`config.mk`:
```
export PLATFORM = asap7
export DESIGN_NAME = ps2_command_tx
export DESIGN_NICKNAME = d
export VERILOG_FILES = /design/src/rtl/ps2_command_tx.sv
export SDC_FILE = /design/constraint.sdc
export NUM_CORES = 1
export LEC_CHECK = 0
export BUFFER_PORTS_ARGS = -buffer_cell BUFx2_ASAP7_75t_R
export CAP_MARGIN = 20
export CORE_MARGIN = 1
export CORE_UTILIZATION = 63
export CORNER = TC
export CTS_BUF_LIST = BUFx8_ASAP7_75t_R
export DETAILED_ROUTE_END_ITERATION = 10
export PLACE_DENSITY_LB_ADDON = 0.05
export SYNTH_ARGS = -nofsm -noshare
export SYNTH_HDL_FRONTEND = slang
export SYNTH_SLANG_ARGS = --single-unit
```
`constraint.sdc`:
```
# times in ps, capacitances in fF
create_clock -name clock -period 430 [get_ports clock]
set_input_delay 21.5 -clock clock [delete_from_list [all_inputs] [get_ports clock]]
set_output_delay 21.5 -clock clock [all_outputs]
set_load 1 [all_outputs]
```
`src/rtl/ps2_command_tx.sv`:
```
// rtl/ps2_command_tx.sv - PS/2 host-to-device command byte transmitter
module ps2_command_tx #(
    parameter int CLK_INHIBIT_CYCLES   = 5000,
    parameter int START_TIMEOUT_CYCLES = 750000,
    parameter int BIT_TIMEOUT_CYCLES   = 100000
) (
    input  logic       clock,
    input  logic       reset,
    input  logic [7:0] command,
    input  logic       send_command,
    input  logic       ps2_clk_in,
    input  logic       ps2_dat_in,
    output logic       ps2_clk_oe,
    output logic       ps2_dat_oe,
    output logic       busy,
    output logic       command_sent,
    output logic       error_timeout,
    output logic       error_no_ack
);
    localparam int MAX_A      = (CLK_INHIBIT_CYCLES > START_TIMEOUT_CYCLES) ? CLK_INHIBIT_CYCLES : START_TIMEOUT_CYCLES;
    localparam int MAX_CYCLES = (MAX_A > BIT_TIMEOUT_CYCLES) ? MAX_A : BIT_TIMEOUT_CYCLES;
    localparam int CW         = (MAX_CYCLES > 1) ? $clog2(MAX_CYCLES) : 1;

    localparam logic [CW-1:0] INHIBIT_LAST = CW'(CLK_INHIBIT_CYCLES - 1);
    localparam logic [CW-1:0] START_LAST   = CW'(START_TIMEOUT_CYCLES - 1);
    localparam logic [CW-1:0] BIT_LAST     = CW'(BIT_TIMEOUT_CYCLES - 1);

    typedef enum logic [2:0] {
        S_IDLE,
        S_INHIBIT,
        S_REQ,
        S_WAIT_START,
        S_SHIFT,
        S_WAIT_ACK,
        S_WAIT_RELEASE,
        S_ERROR
    } state_t;

    state_t        state, state_n;
    logic [CW-1:0] cnt, cnt_n;
    logic [3:0]    bit_idx, bit_idx_n;
    logic [8:0]    frame, frame_n;
    logic          clk_oe_n, dat_oe_n, sent_n, timeout_n, no_ack_n;

    // Synchronizer flops idle high so leaving reset never fakes a falling edge
    logic clk_meta, clk_sync, clk_prev, dat_meta, dat_sync;
    logic clk_fall;

    assign clk_fall = clk_prev & ~clk_sync;

    always_ff @(posedge clock) begin
        if (reset) begin
            clk_meta      <= 1'b1;
            clk_sync      <= 1'b1;
            clk_prev      <= 1'b1;
            dat_meta      <= 1'b1;
            dat_sync      <= 1'b1;
            state         <= S_IDLE;
            cnt           <= '0;
            bit_idx       <= '0;
            frame         <= '0;
            ps2_clk_oe    <= 1'b0;
            ps2_dat_oe    <= 1'b0;
            busy          <= 1'b0;
            command_sent  <= 1'b0;
            error_timeout <= 1'b0;
            error_no_ack  <= 1'b0;
        end else begin
            clk_meta      <= ps2_clk_in;
            clk_sync      <= clk_meta;
            clk_prev      <= clk_sync;
            dat_meta      <= ps2_dat_in;
            dat_sync      <= dat_meta;
            state         <= state_n;
            cnt           <= cnt_n;
            bit_idx       <= bit_idx_n;
            frame         <= frame_n;
            ps2_clk_oe    <= clk_oe_n;
            ps2_dat_oe    <= dat_oe_n;
            busy          <= (state_n != S_IDLE);
            command_sent  <= sent_n;
            error_timeout <= timeout_n;
            error_no_ack  <= no_ack_n;
        end
    end

    // Outputs are computed for the next state and registered alongside it
    always_comb begin
        state_n   = state;
        cnt_n     = cnt;
        bit_idx_n = bit_idx;
        frame_n   = frame;
        clk_oe_n  = 1'b0;
        dat_oe_n  = 1'b0;
        sent_n    = 1'b0;
        timeout_n = 1'b0;
        no_ack_n  = 1'b0;

        case (state)
            S_IDLE: begin
                if (send_command) begin
                    frame_n   = {~^command, command};
                    cnt_n     = '0;
                    bit_idx_n = '0;
                    clk_oe_n  = 1'b1;
                    state_n   = S_INHIBIT;
                end
            end
            S_INHIBIT: begin
                clk_oe_n = 1'b1;
                if (cnt == INHIBIT_LAST) begin
                    cnt_n    = '0;
                    dat_oe_n = 1'b1;
                    state_n  = S_REQ;
                end else begin
                    cnt_n = cnt + CW'(1);
                end
            end
            S_REQ: begin
                dat_oe_n = 1'b1;
                cnt_n    = '0;
                state_n  = S_WAIT_START;
            end
            S_WAIT_START: begin
                dat_oe_n = 1'b1;
                if (clk_fall) begin
                    cnt_n     = '0;
                    bit_idx_n = '0;
                    dat_oe_n  = ~frame[0];
                    state_n   = S_SHIFT;
                end else if (cnt == START_LAST) begin
                    dat_oe_n  = 1'b0;
                    timeout_n = 1'b1;
                    state_n   = S_ERROR;
                end else begin
                    cnt_n = cnt + CW'(1);
                end
            end
            S_SHIFT: begin
                dat_oe_n = ps2_dat_oe;
                if (clk_fall) begin
                    cnt_n = '0;
                    // Parity is on the line when bit_idx reaches 8; the stop bit is a release
                    if (bit_idx == 4'd8) begin
                        dat_oe_n = 1'b0;
                        state_n  = S_WAIT_ACK;
                    end else begin
                        bit_idx_n = bit_idx + 4'd1;
                        dat_oe_n  = ~frame[1];
                        frame_n   = {1'b1, frame[8:1]};
                    end
                end else if (cnt == BIT_LAST) begin
                    dat_oe_n  = 1'b0;
                    timeout_n = 1'b1;
                    state_n   = S_ERROR;
                end else begin
                    cnt_n = cnt + CW'(1);
                end
            end
            S_WAIT_ACK: begin
                if (clk_fall) begin
                    cnt_n = '0;
                    if (dat_sync) begin
                        no_ack_n = 1'b1;
                        state_n  = S_ERROR;
                    end else begin
                        state_n = S_WAIT_RELEASE;
                    end
                end else if (cnt == BIT_LAST) begin
                    timeout_n = 1'b1;
                    state_n   = S_ERROR;
                end else begin
                    cnt_n = cnt + CW'(1);
                end
            end
            S_WAIT_RELEASE: begin
                if (clk_sync && dat_sync) begin
                    sent_n  = 1'b1;
                    state_n = S_IDLE;
                end else if (cnt == BIT_LAST) begin
                    timeout_n = 1'b1;
                    state_n   = S_ERROR;
                end else begin
                    cnt_n = cnt + CW'(1);
                end
            end
            S_ERROR: begin
                cnt_n   = '0;
                state_n = S_IDLE;
            end
            default: begin
                state_n = S_IDLE;
            end
        endcase
    end
endmodule

```
Word level (Yosys, flattened, before mapping). Cells that the tools add are included.

Multiplexer cells: 45. Add/subtract/negate cells: 2. Equal/unequal tests: 18. Reductions and logical operators: 13. Bitwise operators: 7.

Operator list (number): 2-to-1 mux 20 bit (7); case mux 20 bit (6 select lines) (1); 2-to-1 mux 3 bit (9); 2-to-1 mux 9 bit (3); case mux 3 bit (8 select lines) (1); adder 20 x 1 -> 20 bit, second input constant (1); == test 20 x 13 -> 1 bit, second input constant (1); == test 20 x 17 -> 1 bit, second input constant (1); == test 20 bit, second input constant (1); case mux 9 bit (2 select lines) (1); 2-to-1 mux 4 bit (4); 2-to-1 mux 1 bit (15); == test 3 bit, second input constant (4); case mux 4 bit (3 select lines) (1); inequality test 2 bit, second input constant (5); XNOR reduction 8 bit (1); == test 3 x 2 -> 1 bit, second input constant (2); inequality test 3 bit, second input constant (2); NOT 1 bit (6); nonzero test 3 bit (2); OR reduction 2 bit (3); AND reduction 5 bit (1); adder 4 x 1 -> 4 bit, second input constant (1); == test 4 bit, second input constant (1); 11 further kinds (11).

Bits in registers: 47. Output and inout bits: 6. Logic and storage cells: 100. Input bits: 13.

Depth between registers and ports, before layout. Gate-level depths: netlist (run 1).

Depth after elaboration: 5. Mapped depth: 8. Mapped depth without buffers: 6.

Worst setup path before layout (run 1). No wires, ideal clock.

Kind: reg-to-reg. Start: register cnt[4]. End: register cnt[19]. Required time: 415.2 ps. Arrival time: 303.6 ps. Library setup time: 14.8 ps. Path buffers: 1. Cell stages (with the launch flop): 8. Path slack: 111.6 ps. Period minus slack after synthesis: 318.4 ps. Cell sequence: DFFHQNx1 OR5x1 BUFx6f OR3x1 AO21x2 OR4x1 XOR2x2 AND2x4.

Longest elaborated chain between the ends: 4.

Ends and longest elaborated chain: start, declared (line 40) `logic [CW-1:0] cnt, cnt_n;`; start signal, assigned (line 75) `cnt <= cnt_n;`; adder 20 x 1 -> 20 bit or == test 20 x 17 -> 1 bit (tied branches); 2-to-1 mux 20 bit, on equally long branches; 2-to-1 mux 20 bit, on equally long branches (line 177, 126, 161); case mux 20 bit (6 select lines) (line 99) `case (state)`.

Several ways; a longest one is shown, not always the timed one. The select of a mux whose other input is x is not followed. A chain may end at the register's enable or synchronous reset.

Final worst setup path (run 1).
Start: register cnt[0]. End: register cnt[19].

The elaborated chain is that of the path after synthesis.

==> out/qor.txt, run 1 <==
status: completed
P_sw: 0.0679 mW
first-pass GRT wire length: 1350 microns
Cells after DPL: 407
Cells after Synth: 350
clk buf depth: 2
Final TNS setup: 0 ps
die area: 107 sq um
R2R Path End: cnt[19]$_SDFFE_PP0P_
Yosys reg bits: 47
Setup violations, final: 0
leak pwr: 39.1 nW
via/cell ratio: 7.68
Critical R2R Launch: cnt[0]$_SDFFE_PP0P_
Tot GR Track Use: 9.44%
# rows: 30
clk_skew: 3.86 ps
number of global-route vias before repair: 3,022
Max Fclk: 2810 MHz
ys flop type: DFFHQNx1
Hold Path Depth: 2
PwrDens: 5780 nW/um^2
DR vias: 3,202
Synth Area per Inst: 0.126 sq um
area share of the largest cell type after synthesis: 31.2%
Int Power: 0.200 mW
Hold EP: ps2_clk_oe$_SDFF_PP0_
grt total ovfl: 0
worst hold path type: input pin to flop
GPL Wtd Cong: 0.551
TritonRoute pass-1 iters: 4
Power Total: 0.268 mW
share of cells above drive strength 1: 24.9%
worst reg2reg setup slack: 74 ps
peak supply drop: 0.00186 V
DRC: 0
Clock transition at path regs: 18 ps
clk sinks: 47
sequential-to-total area share from yosys stat: 31.2%
Comb pwr share: 14.0%
clock share of power: 34.6%
clock period minus final worst setup slack: 356 ps
Seq pwr share: 51.4%
Starting Density: 65.3%
Num CTS Buffers: 5
Port Buffers: 18
CP Max Fanout: 10
Synth area leaders: DFFHQNx1, OR4x1, NAND2x1
Reg2Reg Depth: 6
maximum capacitance violations: 0
fin crit share: 82.8%
final max-slew violation count: 0
Syn Std Cell Area: 44.0 sq um
Antenna Nets Post-Route: 0
Placed Area: 45.1 sq um
IO Pins: 19
largest net degree at the start of global routing: 37
DR iter-0 viols: 74
normalized max-slew margin: 50.4%
Final Non-Filler Cells: 417
Fillers: 381
Ys Warns: 1
critical setup path kind: flop to flop
Layout area overhead: 5.44%
Crit. End Element: flop
startpoint type of the worst setup path: flop
Slew @ Worst Pin: 159 ps
NumNets Final: 369
Critical Path Source: cnt[0]$_SDFFE_PP0P_
Core Box Area: 67.4 sq um
drt total wl: 811 microns
CTS Root Cell: BUFx8
cell area after layout: 46.4 sq um
die width: 10.4 microns
wire per inst: 1.94 microns
Die Ht: 10.4 microns
Final Hold Vio Count: 0
Worst Hold Launch: send_command
Distinct cells, synth: 38
diode count: 0
synthesized net count: 363
CTS resizes: 0
DP Wirelength: 594 microns
sw frac: 25.3%
Worst Path Required: 468 ps
Worst EP arrival: 394 ps
multi-input logic area: 26.4 sq um
H-tree Lvls: 2
RSZ-0062 raised after global routing: false
post-synth top area cell: DFFHQNx1
Worst-Skew Late Latency: 50 ps
Post-synth ARST share: 0%
register area: 13.7 sq um
CTS tree: done
==> flip-flops by register name, summed over array words and instances, names as in the netlist, 3 cells and up <==
signal	cells
state	3
frame	9
bit_idx	4
cnt	20
==> how the worst max path moves through the flow <==
stage	endpoint	slack (ps)	cells after the start
6_report	cnt[19]$_SDFFE_PP0P_	74	6
5_1_grt	cnt[3]$_SDFFE_PP0P_	63	6
2_1_floorplan	cnt[19]$_SDFFE_PP0P_	112	7
4_1_cts	cnt[19]$_SDFFE_PP0P_	78	6
3_5_place_dp	cnt[19]$_SDFFE_PP0P_	79	6
3_3_place_gp	cnt[19]$_SDFFE_PP0P_	83	6
==> layer usage <==
| layer | routed length, microns | vias up | global-route usage (%) | share of wire [%] |
|---|---|---|---|---|
| M7 | 0 | - | 0 | 0 |
| M5 | 19 | 0 | 2.17 | 2.3 |
| M2 | 296 | 1728 | 19.6 | 36 |
| M3 | 441 | 173 | 21.4 | 54 |
| M4 | 54 | 26 | 1.93 | 6.7 |
| M6 | 0 | 0 | 0 | 0 |
| M1 | - | 1275 | - | - |
==> power by group through the flow <==
stage | registers (mW) | logic [mW] | clock network, mW
floorplan | 0.141 | 0.0356 | 0
global placement | 0.142 | 0.0368 | 0
detailed placement | 0.143 | 0.0370 | 0
CTS | 0.138 | 0.0374 | 0.0934
global route | 0.138 | 0.0393 | 0.0966
finish | 0.138 | 0.0375 | 0.0927
==> worst max-delay path, stage by stage (launching register included) <==
cell and delay, ps:
DFFHQNx1 80, OR5x1 81, OR3x1 44, AO21x2 36, OR4x1 46, XOR2x2 38
AND2x4 18
==> per-stage QoR <==
stage | util, % | hold slack, ps | setup slack (ps)
after CTS | 68.9 | 2.64 | 78.3
after detailed placement | 66.9 | 47.2 | 78.9
after global placement | 66.9 | 45.8 | 83.4
after global routing | 68.9 | 2.40 | 62.9
after floorplan | - | 31.6 | 112
final | 68.9 | 3.30 | 74.2
==> cell usage after synthesis (2+ instances only) <==
| master | number |
|---|---|
| AND2x2 | 6 |
| AND3x1 | 14 |
| AND4x1 | 8 |
| AND5x1 | 3 |
| AO21x1 | 10 |
| AO32x1 | 7 |
| AOI211x1 | 11 |
| AOI21x1 | 7 |
| AOI221x1 | 2 |
| BUFx2 | 13 |
| BUFx3 | 3 |
| BUFx4f | 2 |
| BUFx6f | 5 |
| DFFHQNx1 | 47 |
| INVx1 | 38 |
| NAND2x1 | 27 |
| NAND3x1 | 3 |
| NOR2x1 | 21 |
| OA211x2 | 14 |
| OA21x2 | 11 |
| OA22x2 | 2 |
| OAI21x1 | 8 |
| OAI22x1 | 7 |
| OR2x2 | 8 |
| OR3x1 | 23 |
| OR4x1 | 25 |
| OR4x2 | 3 |
| OR5x1 | 4 |
| XNOR2x2 | 9 |
==> cells in the final DEF, fill, tap and decap left out, drive strengths merged <==
master and instances:
DFFHQN 47, INV 40, OR4 28, BUF 28, NAND2 27, OR3 23, NOR2 21, AND3 14
OA211 14, OA21 11, AOI211 11, AO21 11, XNOR2 9, OR2 9, OAI21 8, AND4 8
AOI21 7, AO32 7, OAI22 7, AND2 7, OR5 4, AND5 3, NAND3 3, OA22 2
AOI221 2, AO211 1, AO31 1, XOR2 1, AO22 1, AO221 1, NOR3 1
==> cells by family after synthesis <==
logic type	after synthesis	share of synthesized area, %
AND/OR/NAND/NOR	148	32.2
AO/OA/AOI/OAI	84	24.3
buffers and inverters	61	8.72
XOR/XNOR	10	3.65
flip-flops	47	31.2
==> cell type report <==
class / count / area share (%)
sequential: 47 / 29.6
inverter: 38 / 3.58
clock buffer: 6 / 2.26
tap: 60 / 3.77
multi-input combinational: 242 / 57.0
clock inverter: 2 / 0.283
timing repair buffer: 22 / 3.52
==> what timing repair did <==
| item | CTS | global route |
|---|---|---|
| hold buffers | 2 | 0 |
| hold endpoints to repair | 2 | 0 |
| setup buffers | 0 | 0 |
No activity file was read; power rests on OpenSTA's default activity.
==> run 2: changes to the inputs <==
- CORE_UTILIZATION: 63 -> 57
- clock period: 430 -> 323 ps (I/O delays scaled with it)
==> out/qor.txt, run 2 (synthesis gave the netlist of run 1 again) <==
NumNets Final: 394
Top reg by flops: cnt
CP Max Fanout: 8
Starting Density: 58.2%
crit path buf inv count: 0
normalized max-slew margin: 63.3%
Top Registers: cnt: 20 flops, frame: 9 flops, bit_idx: 4 flops
RSZ-0062 raised after global routing: false
Port Buffers: 18
leak pwr: 43.5 nW
fin crit share: 96.1%
Finished Core Util: 64.4%
clk buf depth: 2
share of cells above drive strength 1: 29.8%
die width: 10.8 microns
# rows: 32
crit-path cells: OR4x2, NOR2x1, AND4x1, OA211x2, OR2x6, AOI221x1
maximum capacitance violations: 0
Worst EP arrival: 353 ps
DR iter-0 viols: 104
Final Hold Vio Count: 0
most common cell after layout, fill and taps aside: DFFHQNx1
Int Power: 0.261 mW
final max-slew violation count: 0
Slew @ Worst Pin: 117 ps
Core Box Area: 75.6 sq um
worst hold path type: input pin to flop
GPL Wtd Cong: 0.605
P_sw: 0.0948 mW
status: completed
first-pass GRT wire length: 1400 microns
number of flip-flops in the largest register: 20
Reg2Reg Depth: 6
H-tree Lvls: 2
CTS tree: done
die area: 116 sq um
Tot GR Track Use: 9.38%
number of global-route vias before repair: 3,060
startpoint type of the worst setup path: flop
routing usage on M2: 20.2%
Final TNS setup: 0 ps
Setup violations, final: 0
most frequent cells in the layout: DFFHQNx1, INVx1, NAND2x1
DR vias: 3,313
Num CTS Buffers: 5
peak supply drop: 0.00227 V
CTS resizes: 0
drt total wl: 861 microns
Layout area overhead: 10.7%
CP delay by family, top: simple AND/OR/NAND/NOR gates
PwrDens: 7310 nW/um^2
wire per inst: 1.93 microns
Comb pwr share: 15.5%
via/cell ratio: 7.43
Die Ht: 10.8 microns
M3 Use GR: 20.7%
GR peak layer: M3
critical path depth in cells: 6
grt total ovfl: 0
# hold bufs at CTS: 3
critical setup path kind: flop to flop
postcts setup bufs: 0
clk_skew: 3.30 ps
DP Wirelength: 655 microns
Hold Path Depth: 3
Worst Path Required: 366 ps
Worst-Skew Late Latency: 50 ps
Antenna Nets Post-Route: 0
clock period minus final worst setup slack: 311 ps
Max Fclk: 3220 MHz
DRC: 0
largest net degree at the start of global routing: 19
Clock transition at path regs: 19 ps
cell at the slowest stage of the critical path: DFFHQNx1
Seq pwr share: 51.2%
CTS Root Cell: BUFx8
GR Layer Usage M4: 2.00%
IO Pins: 19
Crit. End Element: flop
clk sinks: 47
TritonRoute pass-1 iters: 4
sw frac: 26.6%
max incr delay on CP: 75 ps
clock share of power: 33.2%
diode count: 0
[run 2: cell types whose count changed in the layout (fill, tap and decap cells not counted)]
cell    delta
BUFx2      +1
BUFx3     +22
BUFx6f     +2
BUFx8      -1
INVx5      +1
[run 2: path summary, 6_finish.rpt]
path,end,start,slack [ps]
max,cnt[0]$_SDFFE_PP0P_,cnt[0]$_SDFFE_PP0P_,12
min reg2reg,clk_sync$_SDFF_PP1_,clk_meta$_SDFF_PP1_,46
max reg2reg,cnt[0]$_SDFFE_PP0P_,cnt[0]$_SDFFE_PP0P_,12
min,clk_meta$_SDFF_PP1_,ps2_clk_in,5
[run 2: cell type report]
cell class              count  area (sq um)
well taps                  64          1.87
flip-flops and latches     47          13.7
clock buffers               5         0.875
clock inverters             3         0.233
inverters                  38          1.66
fillers                   418          26.9
repair buffers             47          3.92
multi-input cells         242          26.4
[run 2: power by group through the flow]
stage / clock (mW) / sequential, mW / combinational, mW
finish: 0.118 / 0.182 / 0.0554
global route: 0.125 / 0.182 / 0.0580
CTS: 0.120 / 0.183 / 0.0552
detailed placement: 0 / 0.189 / 0.0543
global placement: 0 / 0.189 / 0.0542
floorplan: 0 / 0.187 / 0.0474
[run 2: layer usage]
layer | routed length [microns] | vias to the layer above | share of wire, %
M1 | - | 1325 | -
M2 | 320 | 1798 | 37
M3 | 459 | 162 | 53
M4 | 57 | 28 | 6.6
M5 | 23 | 0 | 2.7
M6 | 0 | 0 | 0
M7 | 0 | - | 0
[run 2: through the flow]
stage               total power [mW]  hold slack [ps]  worst slack, ps  cells  cell area, sq um
CTS                            0.357             4.66             15.1    446              48.7
detailed placement             0.243             42.8             14.4    435              47.4
global placement               0.243             42.5             15.2    435              47.4
global route                   0.365             3.30             6.10    446              48.7
finish                         0.356             4.65             12.5    446              48.7
floorplan                      0.235             26.3             4.63    350              44.0
[run 2: worst register-to-register path: cells and delay by family (launching register included)]
family	cells	stage delay (ps)
AO/OA/AOI/OAI	2	66
flip-flops	1	75
AND/OR/NAND/NOR	4	164
